[config.mk]
export PLATFORM = ihp-sg13g2
export DESIGN_NAME = sprite_palette_ram
export DESIGN_NICKNAME = d
export VERILOG_FILES = /design/src/rtl/sprite_palette_ram.sv
export SDC_FILE = /design/constraint.sdc
export NUM_CORES = 1
export LEC_CHECK = 0
export ABC_CLOCK_PERIOD_IN_PS = 1150
export BUFFER_PORTS_ARGS = -buffer_cell sg13g2_buf_2
export CAP_MARGIN = 10
export CORE_UTILIZATION = 38
export CTS_CLUSTER_SIZE = 6
export DETAILED_ROUTE_END_ITERATION = 10
export SKIP_LAST_GASP = 1
export SLEW_MARGIN = 20
export SYNTH_ARGS = -nofsm -noshare
export SYNTH_HDL_FRONTEND = slang
export SYNTH_SLANG_ARGS = --single-unit
[constraint.sdc]
create_clock -name Clk -period 1.15 [get_ports Clk]
set_input_delay 0.115 -clock Clk [delete_from_list [all_inputs] [get_ports Clk]]
set_output_delay 0.115 -clock Clk [all_outputs]
set_load 0.02 [all_outputs]
[src/rtl/sprite_palette_ram.sv]
// Runtime-loadable sprite colour palette: index -> RGB with one registered cycle,
// transparency-key flag and a frame-timed white hit-flash override.
module sprite_palette_ram #(
    parameter int IDX_W        = 4,
    parameter int CH_W         = 4,
    parameter int TRANSP_IDX   = 0,
    parameter int FLASH_FRAMES = 8
) (
    input  logic              Clk,
    input  logic              Reset,
    input  logic              wr_valid,
    output logic              wr_ready,
    input  logic [IDX_W-1:0]  wr_index,
    input  logic [3*CH_W-1:0] wr_rgb,
    input  logic              rd_valid,
    input  logic [IDX_W-1:0]  rd_index,
    input  logic              frame_tick,
    input  logic              flash_start,
    output logic              out_valid,
    output logic [CH_W-1:0]   red,
    output logic [CH_W-1:0]   green,
    output logic [CH_W-1:0]   blue,
    output logic              transparent,
    output logic              flash_active,
    output logic              init_busy
);

    localparam int DEPTH = 2 ** IDX_W;
    localparam int RGB_W = 3 * CH_W;
    localparam int CNT_W = $clog2(FLASH_FRAMES + 1);

    typedef enum logic [0:0] {
        ST_INIT = 1'b0,
        ST_RUN  = 1'b1
    } state_t;

    state_t             state_r;
    logic [IDX_W-1:0]   init_ptr_r;
    logic [CNT_W-1:0]   flash_cnt_r;
    logic [CNT_W-1:0]   flash_cnt_s;
    logic [RGB_W-1:0]   mem_r [DEPTH];
    logic               wr_fire_s;
    logic               key_hit_s;
    logic [RGB_W-1:0]   lookup_s;
    logic [RGB_W-1:0]   pixel_s;

    assign wr_ready  = (state_r == ST_RUN);
    assign init_busy = (state_r == ST_INIT);
    assign wr_fire_s = wr_valid && wr_ready;

    // Next flash count: a (re)start reloads and swallows any coincident tick.
    always_comb begin
        flash_cnt_s = flash_cnt_r;
        if (flash_start && (state_r == ST_RUN)) begin
            flash_cnt_s = CNT_W'(FLASH_FRAMES);
        end else if (frame_tick && (flash_cnt_r != {CNT_W{1'b0}})) begin
            flash_cnt_s = flash_cnt_r - {{(CNT_W-1){1'b0}}, 1'b1};
        end else begin
            flash_cnt_s = flash_cnt_r;
        end
    end

    // Pixel value presented to the output register, write-first on collision.
    always_comb begin
        key_hit_s = rd_valid && (rd_index == IDX_W'(TRANSP_IDX));
        lookup_s  = {RGB_W{1'b0}};
        if (state_r != ST_RUN) begin
            lookup_s = {RGB_W{1'b0}};
        end else if (wr_fire_s && (wr_index == rd_index)) begin
            lookup_s = wr_rgb;
        end else begin
            lookup_s = mem_r[rd_index];
        end
        if (!rd_valid) begin
            pixel_s = {RGB_W{1'b0}};
        end else if (flash_active && !key_hit_s) begin
            pixel_s = {RGB_W{1'b1}};
        end else begin
            pixel_s = lookup_s;
        end
    end

    // Control state: init sweep pointer, FSM and flash counter.
    always_ff @(posedge Clk) begin
        if (Reset) begin
            state_r      <= ST_INIT;
            init_ptr_r   <= {IDX_W{1'b0}};
            flash_cnt_r  <= {CNT_W{1'b0}};
            flash_active <= 1'b0;
        end else begin
            case (state_r)
                ST_INIT: begin
                    init_ptr_r <= init_ptr_r + {{(IDX_W-1){1'b0}}, 1'b1};
                    if (init_ptr_r == IDX_W'(DEPTH - 1)) begin
                        state_r <= ST_RUN;
                    end
                end
                ST_RUN:  state_r <= ST_RUN;
                default: state_r <= ST_INIT;
            endcase
            flash_cnt_r  <= flash_cnt_s;
            flash_active <= (flash_cnt_s != {CNT_W{1'b0}});
        end
    end

    // Palette storage: cleared entry by entry during INIT, loaded by the write port in RUN.
    always_ff @(posedge Clk) begin
        if (state_r == ST_INIT) begin
            mem_r[init_ptr_r] <= {RGB_W{1'b0}};
        end else if (wr_fire_s) begin
            mem_r[wr_index] <= wr_rgb;
        end
    end

    // Registered lookup outputs.
    always_ff @(posedge Clk) begin
        if (Reset) begin
            out_valid   <= 1'b0;
            transparent <= 1'b0;
            red         <= {CH_W{1'b0}};
            green       <= {CH_W{1'b0}};
            blue        <= {CH_W{1'b0}};
        end else begin
            out_valid   <= rd_valid;
            transparent <= key_hit_s;
            red         <= pixel_s[3*CH_W-1:2*CH_W];
            green       <= pixel_s[2*CH_W-1:CH_W];
            blue        <= pixel_s[CH_W-1:0];
        end
    end

endmodule

==> reports/qor.yml <==
detailed_routing:
  drt-wirelength-per-cell_um: 32.3
  drt-pass1-iter-count: 4
  drt-initial-drc-count: 321
  routed-via-count: 6339
  detail_route.vias_per_cell: 5.83
  drt.antenna.violating_nets: 0
  drcViolationCount: 0
  drt-total-wl_um: 35200
worst_setup_path:
  cp.required_ns: 1.33
  cp-endpoint: "mem_r[1][8]$_DFFE_PP_"
  worstSetupEndpointType: "register"
  crit-reg2reg-capture: "mem_r[1][8]$_DFFE_PP_"
  crit_arrival_ns: 1.37
  timing.reg2reg.worst_path_depth: 8
  critical_path_start_end_classification: "register to register"
  setup.worst_path.start_class: "register"
  r2r_slack_ns: -0.03
  timing.critical_path.from: "wr_ready$_SDFF_PP0_"
  crit-reg2reg-launch: "wr_ready$_SDFF_PP0_"
  cp_max_fo: 6
place:
  placement.cell_area_um2: 21800
  gp_congestion: 0.461
  portBuffers: 42
  placed_cells: 1026
  detailedPlacementHpwl_um: 26300
global_route:
  first_global_vias: 7062
  antenna_violations_before_repair: 0
  grt-ovfl-total: 0
  globalRouteTotalUtil_pct: 7.08
  wire_length_of_the_first_global_routing_pass_um: 53100
  largest_net_degree_at_the_start_of_global_routing: 9
timing:
  max_freq_ghz: 0.846
  tightest_slew_ns: 0.241
  worst_clock_skew_ns: 0.00827
  period_needed_ns: 1.18
  report.final.slew_viol_count: 0
  slew-limit-headroom_pct: 90.4
  final.period_utilization_pct: 103
  hold_viol: 0
  pins_over_their_fanout_limit: 0
  unrepaired_setup_endpoints_after_global_routing: "true"
  final-setup-viol-count: 67
  timing.final.ws_setup_ns: -0.0321
cts:
  clk_transition_reported_paths_ns: 0.02
  tritoncts: "built"
  clock_tree.htree_level_count: 3
  clockRootBuffer: "sg13g2_buf_8"
  number_of_buffers_added_by_the_clock_tree_synthesis_step: 45
  clk_latency_ns: 0.30
  ctsLongestPathBuffers: 3
  tritoncts_num_sinks: 216
logic_synthesis:
  count_of_unique_library_cells_instantiated_by_yosys: 32
  synth.top_cells.by_area: "sg13g2_dfrbpq_1 (56%), sg13g2_mux2_1 (19%), sg13g2_mux4_1 (9.7%)"
  synth_most_common_cell: "sg13g2_dfrbpq_1"
  post_synth_instance_area_um2: 18900
  synth_cells: 712
  synth-warning-count: 1
  synth_top_flop_cell: "sg13g2_dfrbpq_1"
  synth_top_cell_area_share_pct: 56.0
  yosys-top-cells-count: "sg13g2_dfrbpq_1 (216), sg13g2_mux2_1 (194), sg13g2_mux4_1 (48), sg13g2_buf_2 (35), sg13g2_a22oi_1 (30)"
  synth.avg_cell_area_um2: 26.5
  synth.ff_latch_count: 216
  yosysSeqAreaShare_pct: 56.0
  post_synth_top_area_cell: "sg13g2_dfrbpq_1"
cells_and_area:
  stdcell_count: 1088
  postLayoutCoreUtil_pct: 49.4
  fin_nets: 1108
  postLayoutCellArea_um2: 24100
  areaGrowthSynthToFinish_pct: 27.6
  layout-drive-gt1-share_pct: 20.9
  antenna-diode-count: 0
floorplan:
  tap-cell-count: 0
  initial_cell_density_of_the_core_pct: 38.7
  die-width_um: 258
  core_um2: 48800
  num_rows: 58
  design.die.area_um2: 66600
  top_ports: 43
  chipHeight_um: 258
power_and_ir_drop:
  share_of_total_power_in_combinational_logic_pct: 4.7
  power_leakage_nw: 1740
  worst_vdd_rail_ir_drop_mv: 9.82
  share_seq_of_total_power_pct: 53.2
  power_report.internal_total_mw: 16.4
  p_sw_mw: 2.93
  p_per_area_nw_per_um2: 802
  clockPowerShare_pct: 42.2
  power.switching_fraction_pct: 15.2
min_path:
  worst_hold_path.num_cells: 3
  worstHoldPathType: "input pin to register"
flow_run:
  cap_violations: 0
outcome:
  violations: "negative setup slack"
  status: "finished with violations"
cell type report:
class,count,area [um^2]
fill,2602,24700
sequential,216,10600
inverter,15,81.6
tie,216,1570
timing repair buffer,188,2740
multi-input combinational,400,7080
clock buffer,53,2060
worst max-delay path, cell delays in order (launching register included):
cell and delay [ns]:
sg13g2_dfrbpq_2 0.19, sg13g2_buf_2 0.08, sg13g2_and2_1 0.09, sg13g2_buf_1 0.07, sg13g2_a22oi_1 0.08, sg13g2_buf_2 0.14
sg13g2_nor2_2 0.12, sg13g2_buf_8 0.13, sg13g2_mux2_1 0.17
metrics by stage:
step | total power, mW | setup slack [ns] | hold slack, ns | TNS (ns)
3_5_place_dp | 11.2 | -0.151 | 0.275 | -7.93
4_1_cts | 19.4 | -0.0114 | 0.0167 | -0.114
6_report | 19.3 | -0.0321 | 0.0431 | -1.03
5_1_grt | 19.8 | -0.107 | 0.0290 | -11.39
3_3_place_gp | 11.2 | -0.141 | 0.274 | -6.30
2_1_floorplan | 11.0 | -0.0538 | 0.235 | -5.56
power groups by stage:
stage	Clock (mW)	Sequential (mW)	Combinational, mW
floorplan	0	10.3	0.605
global placement	0	10.4	0.876
detailed placement	0	10.4	0.878
CTS	8.21	10.3	0.889
global route	8.52	10.3	0.959
finish	8.16	10.3	0.901
registers in the layout, indices dropped and copies added (netlist names), 4 cells and up:
name         count
flash_cnt_r      4
green            4
mem_r          192
blue             4
red              4
init_ptr_r       4
layout by cell type, fill, tap and decap left out, drive strengths merged, types with 7 or more instances in the layout:
cell      n
mux4     48
nor4     13
a22oi    30
nor2b     8
nand2     7
buf     239
tiehi   216
inv      15
nor2     23
and2     20
dfrbpq  216
a221oi   12
mux2    197
or3      13
layer usage:
layer	wire [um]	GRT usage, %
Metal2	19500	17.5
Metal3	15400	11.4
Metal4	235	0.0130
Metal5	0	0
how the worst min path moves through the flow:
| stage | start | end | slack (ns) |
|---|---|---|---|
| after floorplan | rd_valid | out_valid$_SDFF_PP0_ | 0.23 |
| after global placement | Reset | out_valid$_SDFF_PP0_ | 0.27 |
| after detailed placement | Reset | out_valid$_SDFF_PP0_ | 0.27 |
| after CTS | flash_start | flash_cnt_r[3]$_SDFF_PP0_ | 0.02 |
| after global routing | flash_start | flash_cnt_r[3]$_SDFF_PP0_ | 0.03 |
| final | flash_start | flash_cnt_r[3]$_SDFF_PP0_ | 0.04 |
cells by family after synthesis:
kind of cell    synth area share (%)
mux                             28.6
flops                           56.0
simple gates                    5.28
buf+inv                         6.62
compound gates                  2.88
xor+xnor                       0.538
other cells                   0.0384
repair_timing:
action | in CTS | in global routing
pin swaps | 9 | 9
hold buffers | 2 | 0
resized for setup | 12 | 17
setup endpoints to repair | 191 | 202
hold endpoints to repair | 1 | 0
setup buffers | 3 | 4
Power figures use the tool's default switching activity.
